## config.mk

```make
export PLATFORM = ihp-sg13g2
export DESIGN_NAME = rsa_core_arbiter
export DESIGN_NICKNAME = d
export VERILOG_FILES = /design/src/rtl/rsa_core_arbiter.sv
export SDC_FILE = /design/constraint.sdc
export NUM_CORES = 1
export LEC_CHECK = 0
export BUFFER_PORTS_ARGS = -buffer_cell sg13g2_buf_2
export CORE_MARGIN = 20
export CORE_UTILIZATION = 47
export CTS_BUF_LIST = sg13g2_buf_4 sg13g2_buf_8
export CTS_CLUSTER_SIZE = 6
export DETAILED_ROUTE_END_ITERATION = 8
export GPL_TIMING_DRIVEN = 0
export PLACE_DENSITY = 0.79
export SLEW_MARGIN = 20
export SYNTH_ARGS = -nofsm -noshare
export SYNTH_HDL_FRONTEND = slang
export SYNTH_SLANG_ARGS = --single-unit
```

## constraint.sdc

```tcl
create_clock -name clk -period 1.58 [get_ports clk]
set_clock_uncertainty 0.2 [all_clocks]
set_input_delay 0.237 -clock clk [delete_from_list [all_inputs] [get_ports clk]]
set_output_delay 0.237 -clock clk [all_outputs]
set_load 0.05 [all_outputs]
```

## src/rtl/rsa_core_arbiter.sv

```systemverilog
// rsa_core_arbiter: round-robin scheduler sharing one rsa_decoder core among NREQ requesters,
// sequencing start/done with a watchdog that aborts jobs whose core never finishes.
module rsa_core_arbiter #(
    parameter int K       = 12,
    parameter int NREQ    = 4,
    parameter int TIMEOUT = 4096,
    parameter int TW      = 13
) (
    input  logic              clk,
    input  logic              rst,
    input  logic [NREQ-1:0]   req_valid,
    input  logic [NREQ*K-1:0] req_data,
    output logic [NREQ-1:0]   req_ready,
    output logic [NREQ-1:0]   rsp_valid,
    output logic [K-1:0]      rsp_data,
    output logic              rsp_err,
    output logic              core_start,
    output logic [K-1:0]      core_data,
    input  logic              core_done,
    input  logic [K-1:0]      core_result,
    output logic              busy
);
    localparam int PW = (NREQ > 1) ? $clog2(NREQ) : 1;

    typedef enum logic [1:0] {IDLE, LAUNCH, WAIT, RESP} state_t;

    state_t        state;
    logic [PW-1:0] ptr, gnt, nxt;
    logic [PW:0]   sum;
    logic          hit, err;
    logic [TW-1:0] wdog;

    // Scan ptr+NREQ down to ptr+1 so the closest requester after ptr is written last and wins.
    always_comb begin
        nxt = '0;
        hit = 1'b0;
        sum = '0;
        for (int i = NREQ; i >= 1; i--) begin
            sum = {1'b0, ptr} + (PW+1)'(i);
            sum = (sum >= (PW+1)'(NREQ)) ? sum - (PW+1)'(NREQ) : sum;
            if (req_valid[sum[PW-1:0]]) begin
                nxt = sum[PW-1:0];
                hit = 1'b1;
            end
        end
    end

    always_ff @(posedge clk) begin
        if (rst) begin
            state     <= IDLE;
            ptr       <= PW'(NREQ-1);
            gnt       <= '0;
            wdog      <= '0;
            err       <= 1'b0;
            core_data <= '0;
            rsp_data  <= '0;
        end else begin
            case (state)
                IDLE: if (hit) begin
                    gnt       <= nxt;
                    core_data <= req_data[nxt*K +: K];
                    state     <= LAUNCH;
                end
                LAUNCH: begin
                    wdog  <= '0;
                    state <= WAIT;
                end
                WAIT: begin
                    wdog <= wdog + 1'b1;
                    if (core_done) begin
                        rsp_data <= core_result;
                        err      <= 1'b0;
                        state    <= RESP;
                    end else if (wdog == TW'(TIMEOUT-1)) begin
                        rsp_data <= '0;
                        err      <= 1'b1;
                        state    <= RESP;
                    end
                end
                RESP: begin
                    ptr   <= gnt;
                    state <= IDLE;
                end
                default: state <= IDLE;
            endcase
        end
    end

    assign req_ready  = (state == LAUNCH) ? NREQ'(1) << gnt : '0;
    assign rsp_valid  = (state == RESP) ? NREQ'(1) << gnt : '0;
    assign rsp_err    = (state == RESP) && err;
    assign core_start = (state == LAUNCH) || (state == WAIT);
    assign busy       = (state != IDLE);
endmodule

```

; ---- Word level (Yosys, flattened, before mapping)
; Index checks and enable logic that the tools add are counted.
[word_totals]
reg_bits = 44
word_cells = 73
in_bits = 67
[classes]
n_shift = 2
n_eq_ne = 6
muxes = 31
n_reduce_logical = 9
add_sub_neg = 9
n_lt_le_gt_ge = 8
multipliers = 1
[ops]
columns = operator, count
row1 = $shiftx 48x7->12, 1
row2 = $pmux 13 s2, 1
row3 = $mux 12, 2
row4 = $mux 2, 11
row5 = $add 13x1->13 const B, 1
row6 = $eq 13x12->1 const B, 1
row7 = $ge 3x3->1 const B, 4
row8 = $lt 2x3->1 const B, 4
row9 = $mux 1, 10
row10 = $bmux 1 s2, 4
row11 = $mux 4, 2
row12 = $pmux 2 s4, 1
row13 = $sub 2x1->2 const B, 4
row14 = $add 2x2->3 const B, 2
row15 = $reduce_and 2->1, 3
row16 = $reduce_bool 2->1, 3
row17 = $eq 2x2->1 const B, 2
row18 = $mul 2x2->4 const B, 1
row19 = $shl 1x2->4 const A, 1
row20 = $add 2x1->3 const B, 1
row21 = $add 2x3->3 const B, 1
row22 = $ne 3x3->1 const B, 1
row23 = $eq 2x1->1 const B, 1
row24 = $logic_not 2->1, 1
row25 = other kinds (3), 3

; ---- Logic depth before layout (Yosys ltp)
; Gate-level depths: netlist (run 1).
[depth]
depth_word = 11
depth_mapped = 8

; ---- Least setup slack after synthesis (run 1)
; OpenSTA, ideal clock, no wires.
[synth_path]
kind = reg2out
from = register state[0]
to = output req_ready[0]
required_time_ns = 1.143
t_arrival_ns = 1.196
stages_incl_launch_ff = 6
path_slack_ns = -0.053
path_buffers = 3
path_cell_list = dfrbpq_1 > buf_8 > buf_1 > buf_1 > nand2b_1 > nor3_1
[synth_between]
elab_chain_len = 2
[synth_rtl]
columns = item, line_no
row1 = from (decl), 27  ; state_t state;
row2 = from (signal assigned), 50  ; state <= IDLE;
row3 = from (signal assigned), 62  ; state <= LAUNCH;
row4 = from (signal assigned), 66  ; state <= WAIT;
row5 = $eq 2x1->1, 89  ; assign req_ready = (state == LAUNCH) ? NREQ'(1) << gnt : '0;
row6 = $mux 4, 89
row7 = to (decl), 13  ; output logic [NREQ-1:0] req_ready,
; No other way between the ends.

; ---- Final worst setup path (run 1)
[layout_path]
from = register state[1]
to = output core_start
[layout_between]
elab_chain_len = 2
word_cells_on_any_way = 3
classes_between = eq/ne (2) / reduce/logical (1)
[layout_rtl]
columns = item, line_no
row1 = $eq 2x1->1 or $eq 2x2->1 (tied branches), 92  ; assign core_start = (state == LAUNCH) || (state == WAIT);
row2 = $logic_or 1x1->1 (*), 92
row3 = to (decl), 17  ; output logic core_start,
; Every way passes the cells marked *; elsewhere a longest branch is shown, timed or not.

==> results of run 1 <==
[worst paths after layout]
path                       to            from
hold / removal    rsp_data[0]  core_result[0]
setup / recovery   core_start        state[1]
setup reg to reg  rsp_data[4]         wdog[2]
hold reg to reg           err             err
[state kept, by name, indices dropped and copies added, names as in the netlist]
name       flops
err            1
rsp_data      12
state          2
core_data     12
wdog          13
gnt            2
ptr            2
[final cells by class]
| cell class | instances | area (sq um) | area share (%) |
|---|---|---|---|
| clock inverters | 4 | 21.8 | 0.312 |
| multi-input cells | 228 | 2380 | 34.1 |
| tie cells | 44 | 319 | 4.57 |
| repair buffers | 151 | 1660 | 23.7 |
| inverters | 5 | 29.0 | 0.416 |
| clock buffers | 9 | 131 | 1.87 |
| plain buffers | 20 | 281 | 4.03 |
| flip-flops and latches | 44 | 2160 | 31.0 |
[what timing repair did]
item                                   in CTS  in global routing
setup endpoints to repair                  37                 35
gates resized for setup                    56                 30
hold buffers                                8                  2
endpoints found under the hold margin       8                  2
setup buffers                              17                  8
pin swaps                                   4                 16
[metal layers]
layer	global-route usage, %	wire length, um	vias to the layer above
Metal1	-	-	1444
Metal2	22.7	6990	1266
Metal3	12.5	4990	60
Metal4	0	357	0
Metal5	0	0	-
[logic make-up (layout without fill, tap and decap cells)]
family / after synthesis / count (layout) / share of synthesized area (%)
and+or+nand+nor: 134 / 134 / 24.0
AOI/OAI and AO/OA: 66 / 66 / 14.4
DFF: 44 / 44 / 46.1
muxes: 26 / 26 / 10.1
buffers and inverters: 25 / 189 / 4.58
xor gates and xnor gates: 2 / 2 / 0.621
other: 1 / 44 / 0.155
[critical path, delay by kind of cell, from the launching register on]
family	cells	cell delay, ps
XOR/XNOR	1	150
buffers and inverters	5	540
flip-flops	1	180
[stage by stage]
| step | power (uW) | setup WS (ps) | util (%) | setup TNS, ps |
|---|---|---|---|---|
| after floorplan | 2260 | 53.7 | - | 0 |
| after global placement | 2500 | -231 | 62.9 | -4520 |
| after CTS | 3220 | -21.6 | 72.5 | -35.7 |
| after global routing | 3400 | -37.3 | 74.4 | -359 |
| after detailed placement | 2560 | -335 | 64.4 | -7910 |
| final | 3280 | 53.4 | 74.4 | 0 |
[where the power goes]
| part | switching (uW) | internal (uW) | total (uW) |
|---|---|---|---|
| Sequential | 47.0 | 1660 | 1700 |
| Combinational | 586 | 507 | 1090 |
| Clock | 264 | 217 | 482 |
| Total | 897 | 2380 | 3280 |
[Yosys cell counts]
library cell,instances,area share (%)
buf_8,2,1.0
or2_1,5,0.97
nand2_1,38,5.9
a221oi_1,1,0.31
mux2_1,26,10
a22oi_1,32,7.4
nor4_2,1,0.47
nand2b_1,10,1.9
or2_2,1,0.23
a21o_1,3,0.82
o21ai_1,21,4.1
inv_1,5,0.58
nand4_1,2,0.47
xor2_1,2,0.62
nor2_1,35,5.4
tiehi,1,0.16
and3_1,3,0.82
buf_4,1,0.31
buf_1,16,2.5
nand3_1,3,0.58
nor2b_1,15,2.9
nor4_1,4,0.93
buf_2,1,0.19
nor3_1,9,1.7
and2_1,7,1.4
dfrbpq_1,44,46
nand3b_1,1,0.27
a21oi_1,9,1.7
==> impl_metrics.ini, run 1 <==
[logic_synthesis]
syn_area_sq_um = 4670
yosysSeqAreaShare_pct = 46.1
ys_warn_count = 1
yosysUniqueCellTypes = 28
syn_inst = 298
synth_seq_cells = 44
postSynthAreaPerCell_sq_um = 15.7

[setup_path]
crit_type = reg -> out
start_kind = flip-flop
end_kind = primary output
reg2reg_depth = 10
slowest_delay_ps = 180
crit_arrival_ps = 1090
crit_required_ps = 1140
path_cells = buf_2 > buf_4 > buf_2 > buf_8 > xor2_1 > buf_8
cp_slowest_cell = dfrbpq_1
path_max_fanout = 8
reg2reg_slack_ps = 80

[layout]
syn2layout_area_growth_pct = 49.4
instances_no_fill = 505
num_antenna_cells = 0
layout-drive-gt1-share_pct = 32.1
final_common_cell = buf_2
finalInstanceArea_sq_um = 6980
fillerInstances = 427
final_cell_mix = 103 x buf_2, 44 x tiehi, 39 x dfrbpq_1, 36 x nand2_1, 33 x buf_1
final_nets = 570

[timing]
fmax_mhz = 655
period_share_pct = 96.6
hold_viol = 0
drv_slew = 0
setup_viol = 0
holdWs_ps = 21.2
fin_crit_ps = 1530
relSlewSlack_pct = 91.9
drv_fanout = 0
rsz0062_at_grt = yes
tightestPinTransition_ps = 202

[grt]
grt_pass1_vias = 2795
grt_pass1_wl_mm = 18.4
overflow = 0
antenna_found_initial = 0
grt_usage_pct = 8.47
grt_max_degree = 9

[detailed_routing]
detail-route-antenna-nets = 0
first_pass_iters = 4
drt_wl_total_mm = 12.3
drtIter0Drc = 203
route.vias.total = 2770
remaining_drc_errors = 0
viasPerCell = 5.49
wire_per_inst_um = 24.4

[die]
rows = 25
dieArea_sq_um = 19500
dieWidth_um = 140
pin_count = 102
start_util_pct = 49.8
core_sq_um = 9390
taps = 0
chipHeight_um = 140

[place]
hpwl_mm = 9.41
routabilityCongestion = 0.582
dpl_cell_area_sq_um = 6050
dp.cells = 460
port_buffers = 100

[flow_run]
cap_viol_max_count = 0

[clock_tree]
cts_root_buf = buf_4
cts_buffer_depth = 2
tritoncts = done
clk_pin_slew_ps = 50
cts_buffers = 9
cts_sinks = 44
clk_latency_ps = 230
h-tree-depth = 3

[min_path]
hold_depth = 3
hp-class = in -> reg

[power]
leakagePower_uw = 0.204
ir_drop_mv = 3.96
powerDensity_nw_per_um2 = 469

[outcome]
status = finished clean
Note: power is estimated with default switching activity, not from simulation.
==> run 2: changes to the inputs <==
--- a/config.mk
+++ b/config.mk
@@ -5,14 +5,15 @@
 export SDC_FILE = /design/constraint.sdc
 export NUM_CORES = 1
 export LEC_CHECK = 0
+export ABC_CLOCK_PERIOD_IN_PS = 1490
 export BUFFER_PORTS_ARGS = -buffer_cell sg13g2_buf_2
 export CORE_MARGIN = 20
-export CORE_UTILIZATION = 47
+export CORE_UTILIZATION = 52
 export CTS_BUF_LIST = sg13g2_buf_4 sg13g2_buf_8
 export CTS_CLUSTER_SIZE = 6
 export DETAILED_ROUTE_END_ITERATION = 8
 export GPL_TIMING_DRIVEN = 0
-export PLACE_DENSITY = 0.79
+export PLACE_DENSITY = 0.83
 export SLEW_MARGIN = 20
 export SYNTH_ARGS = -nofsm -noshare
 export SYNTH_HDL_FRONTEND = slang
==> constraint.sdc (replaced) <==
create_clock -name clk -period 1.49 [get_ports clk]
set_clock_uncertainty 0.2 [all_clocks]
set_input_delay 0.2235 -clock clk [delete_from_list [all_inputs] [get_ports clk]]
set_output_delay 0.2235 -clock clk [all_outputs]
set_load 0.05 [all_outputs]
==> run 2 against run 1 <==
Compared with the run above: non-clock buffer count rose by 2; the run now ends with negative setup slack unresolved; count of clock-buffer cells in the layout did not move; first-iteration DRC count grew 2.5%; sequential share of layout area decreased by 0.29 points; power rose by 7.4%; sequential cell count did not move; core utilization rose by 8.1 points; largest cell class unchanged; routed wire length is 11% higher; via count is 5.8% higher.
==> impl_metrics.ini, run 2 (synthesis results as in run 1) <==
[outcome]
status = finished with violations
violations = negative setup slack

[grt]
grt_max_degree = 9
overflow = 0
grt_pass1_vias = 2932
antenna_found_initial = 0
grt_usage_pct = 10.2
grt_pass1_wl_mm = 20.1

[flow_run]
cap_viol_max_count = 0

[power]
finalPower_uw = 3520
leakagePower_uw = 0.159
comb_power_share_pct = 34.3
p_sw_uw = 966
powerDensity_nw_per_um2 = 498
ir_drop_mv = 4.73
swShare_pct = 27.4
p_int_uw = 2560
seqPwrFrac_pct = 51.7
clkPwrFrac_pct = 14.1

[die]
dieArea_sq_um = 18200
core_sq_um = 8580
rows = 24
dieWidth_um = 135
pin_count = 102
start_util_pct = 54.5
taps = 0
chipHeight_um = 135

[setup_path]
crit_required_ps = 1390
reg2reg_depth = 9
end_kind = flip-flop
start_kind = flip-flop
slowest_delay_ps = 200
cp_slowest_cell = dfrbpq_2
crit_type = reg -> reg
reg2reg_slack_ps = -30
path_cells = and3_2 > nand4_1 > buf_2 > nor4_2 > o21ai_1 > buf_4 > buf_8 > a22oi_1 > nor2_1
crit_arrival_ps = 1420
path_max_fanout = 8

[layout]
seq_area_sq_um = 2170
final_common_cell = buf_2
largest_register_ffs = 13
largest_registers = wdog x13, core_data x12, rsp_data x12
fillerInstances = 321
syn2layout_area_growth_pct = 51.3
layout-drive-gt1-share_pct = 32.9
finalInstanceArea_sq_um = 7070
instances_no_fill = 507
multi_input_area_sq_um = 2390
utilization_pct = 82.4
final_cell_mix = 102 x buf_2, 44 x tiehi, 36 x nand2_1, 35 x dfrbpq_1, 34 x buf_1
final_nets = 572
regMostFlops = wdog
num_antenna_cells = 0

[timing]
drv_slew = 0
fmax_mhz = 659
period_share_pct = 102
rsz0062_at_grt = yes
setup_viol = 9
relSlewSlack_pct = 91.3
fin_crit_ps = 1520
fin_ws_ps = -26.9
tightestPinTransition_ps = 218
drv_fanout = 0
hold_viol = 0

[clock_tree]
cts_root_buf = buf_4
clk_pin_slew_ps = 50
tritoncts = done
h-tree-depth = 3
cts_buffers = 9
cts_buffer_depth = 2
cts_sinks = 44
clk_latency_ps = 220

[detailed_routing]
first_pass_iters = 4
viasPerCell = 5.78
remaining_drc_errors = 0
metal2_length_mm = 7.57
route.metal3.wl_mm = 5.07
wire_per_inst_um = 26.9
route.vias.total = 2932
metal4_length_um = 956
drt_wl_total_mm = 13.6
drtIter0Drc = 208
detail-route-antenna-nets = 0

[place]
hpwl_mm = 9.40
dpl_cell_area_sq_um = 6050
port_buffers = 100
place_ws_ps = -396
routabilityCongestion = 0.583
dp.cells = 460

[min_path]
hold_depth = 3
hp-class = in -> reg
[run 2: cell types whose count changed in the layout (fill, tap and decap cells not counted), sizes merged]
cell and change:
buf +1, dlygate4sd3 +1
[run 2: layer usage]
| layer | vias up | share of wire (%) | GRT usage [%] |
|---|---|---|---|
| Metal1 | 1446 | - | - |
| Metal2 | 1317 | 56 | 28.7 |
| Metal3 | 164 | 37 | 13.8 |
| Metal4 | 5 | 7.0 | 0.132 |
| Metal5 | - | 0.23 | 0 |
[run 2: per-stage QoR]
| stage | hold slack [ps] | TNS, ps |
|---|---|---|
| 6_report | 15.9 | -144 |
| 2_1_floorplan | 63.2 | 0 |
| 3_5_place_dp | 82.6 | -9360 |
| 5_1_grt | 6.35 | -1250 |
| 3_3_place_gp | 85.3 | -4840 |
| 4_1_cts | 0.128 | -51.4 |
[run 2: area by class of cell]
type,count,share of cell area [%]
plain buffers,16,3.49
clock buffers,9,1.85
clock inverters,4,0.308
inverters,5,0.385
multi-input cells,228,33.8
flip-flops and latches,44,30.7
tie cells,44,4.52
repair buffers,157,25.0
[run 2: power groups by stage]
stage	combinational [uW]	sequential, uW	clock (uW)
floorplan	445	1960	0
global placement	832	1820	0
detailed placement	882	1830	0
CTS	1120	1810	499
global route	1270	1820	546
finish	1210	1820	496
[run 2: final timing paths]
| kind | from | endpoint |
|---|---|---|
| max | wdog[0] | rsp_data[4] |
| min | core_result[4] | rsp_data[4] |
| max reg2reg | wdog[0] | rsp_data[4] |
| min reg2reg | err | err |
[run 2: timing repair]
| item | in CTS | in global routing |
|---|---|---|
| hold endpoints to repair | 10 | 1 |
| resized for setup | 64 | 31 |
| setup buffers | 25 | 7 |
| pin swaps | 10 | 28 |
| hold buffers | 10 | 1 |
| setup endpoints to repair | 41 | 40 |
[run 2: worst max-delay path: cells and delay by family, from the launching register on]
| family | cells | cell delay (ps) |
|---|---|---|
| flip-flops | 1 | 200 |
| AO/OA/AOI/OAI | 2 | 200 |
| AND/OR/NAND/NOR | 4 | 480 |
| buffers and inverters | 3 | 310 |
==> run 3: changes to the inputs <==
--- a/config.mk
+++ b/config.mk
@@ -7,12 +7,14 @@
 export LEC_CHECK = 0
 export ABC_CLOCK_PERIOD_IN_PS = 1490
 export BUFFER_PORTS_ARGS = -buffer_cell sg13g2_buf_2
+export CAP_MARGIN = 0
 export CORE_MARGIN = 20
 export CORE_UTILIZATION = 52
 export CTS_BUF_LIST = sg13g2_buf_4 sg13g2_buf_8
 export CTS_CLUSTER_SIZE = 6
 export DETAILED_ROUTE_END_ITERATION = 8
-export GPL_TIMING_DRIVEN = 0
+export GPL_TIMING_DRIVEN = 1
+export HOLD_SLACK_MARGIN = 0.06
 export PLACE_DENSITY = 0.83
 export SLEW_MARGIN = 20
 export SYNTH_ARGS = -nofsm -noshare
==> run 3 against run 2 <==
Compared with the run above: the run now ends clean; worst setup slack gained 82 ps; critical path type unchanged; sequential cell count is the same; critical path depth shrank 3; critical endpoint is now rsp_data[10].
==> impl_metrics.ini, run 3 (synthesis results as in run 1) <==
[setup_path]
crit_arrival_ps = 1330
start_kind = flip-flop
crit_required_ps = 1390
end_kind = flip-flop
crit_type = reg -> reg
reg2reg_depth = 6
r2r-start = state[0]
reg2reg_slack_ps = 50
path_max_fanout = 8
rr_endpoint = rsp_data[10]

[power]
ir_drop_mv = 4.65
powerDensity_nw_per_um2 = 490
finalPower_uw = 3260
leakagePower_uw = 0.169

[layout]
largest_registers = wdog x13, core_data x12, rsp_data x12
final_common_cell = buf_2
fillerInstances = 365
final_nets = 564
regMostFlops = wdog
utilization_pct = 77.5
num_antenna_cells = 0
instances_no_fill = 502
syn2layout_area_growth_pct = 42.3
largest_register_ffs = 13
final_cell_mix = 105 x buf_2, 44 x tiehi, 38 x nand2_1, 38 x dfrbpq_1
layout-drive-gt1-share_pct = 26.3

[clock_tree]
clk_latency_ps = 230
tritoncts = done
clk_pin_slew_ps = 40
h-tree-depth = 3
cts_buffers = 9
cts_sinks = 44
cts_root_buf = buf_4
cts_buffer_depth = 2

[min_path]
hold_path_startpoint = req_data[15]
hold_depth = 4
whs_endpoint = core_data[3]
hp-class = in -> reg

[detailed_routing]
route.vias.total = 2733
detail-route-antenna-nets = 0
remaining_drc_errors = 0
wire_per_inst_um = 23.1
first_pass_iters = 4
metal4_length_um = 379
drt_wl_total_mm = 11.6
metal2_length_mm = 6.78
viasPerCell = 5.44
route.metal3.wl_mm = 4.45
drtIter0Drc = 156

[die]
dieWidth_um = 135
start_util_pct = 54.5
chipHeight_um = 135
rows = 24
core_sq_um = 8580
pin_count = 102
taps = 0
dieArea_sq_um = 18200

[place]
routabilityCongestion = 0.579
hpwl_mm = 8.87
dp.cells = 455
port_buffers = 101

[grt]
grt_usage_pct = 8.84
antenna_found_initial = 0
grt_pass1_vias = 2700
grt_pass1_wl_mm = 17.7
overflow = 0
grt_max_degree = 9

[timing]
setup_viol = 0
period_share_pct = 96.3
rsz0062_at_grt = yes
fin_crit_ps = 1440
tightestPinTransition_ps = 208
hold_viol = 0
drv_fanout = 0
drv_slew = 0
fmax_mhz = 697
relSlewSlack_pct = 91.7

[flow_run]
cap_viol_max_count = 0

[outcome]
status = finished clean
## run 3: cell count changes in the layout (fill, tap and decap cells not counted), moves of 3 or more
| cell | delta |
|---|---|
| dfrbpq_1 | +3 |
| inv_1 | +3 |
| nor2_2 | -7 |
| dfrbpq_2 | -3 |
| nor2_1 | +7 |
| buf_16 | -3 |
| dlygate4sd3_1 | +8 |
| buf_2 | +3 |
| buf_8 | -16 |
## run 3: worst max-delay path by stage
stage,startpoint,to,slack (ps),depth (start not counted)
after floorplan,state[0],req_ready[1],10,5
after global placement,req_valid[1],core_data[1],30,8
after detailed placement,req_valid[1],core_data[11],-30,8
after CTS,wdog[4],rsp_data[4],0.7,7
after global routing,wdog[2],rsp_data[10],-20,7
final,state[0],rsp_data[10],50,6
## run 3: critical path, stage by stage (launching register included)
cell and delay, ps:
dfrbpq_1 220, buf_2 140, nor2_1 130, and2_1 200, buf_1 200, a22oi_1 140
nor2_1 80
## run 3: layout make-up
cell class	instances	area, sq um	area share (%)
Clock buffer	9	131	1.96
Inverter	5	27.2	0.409
Tie cell	44	319	4.80
Timing Repair Buffer	165	1650	24.8
Clock inverter	7	38.1	0.573
Sequential cell	44	2170	32.6
Multi-Input combinational cell	228	2320	34.9
## run 3: routing by layer
layer	up-vias	global-route usage [%]	share of wire, %
Metal1	1436	-	-
Metal2	1230	24.9	58
Metal3	67	12.1	38
Metal4	0	0	3.3
Metal5	-	0	0
## run 3: where the power goes
part,internal (uW),switching [uW]
logic,385,556
clock network,236,269
registers,1760,56.5
total,2380,881
## run 3: what timing repair did
action,4_1_cts,5_1_grt
endpoints found under the hold margin,16,0
hold buffers,19,0
setup buffers,0,12
resized for setup,0,6
setup endpoints to repair,0,21
## run 3: through the flow
stage	worst slack, ps	setup TNS, ps	cell area (sq um)	hold slack [ps]
6_report	54.9	0	6650	74.6
5_1_grt	-21.5	-30.5	6650	71.7
4_1_cts	0.665	0	6550	61.2
3_5_place_dp	-25.2	-65.2	6070	93.4
3_3_place_gp	34.3	0	6070	74.6
2_1_floorplan	14.1	0	5010	63.2
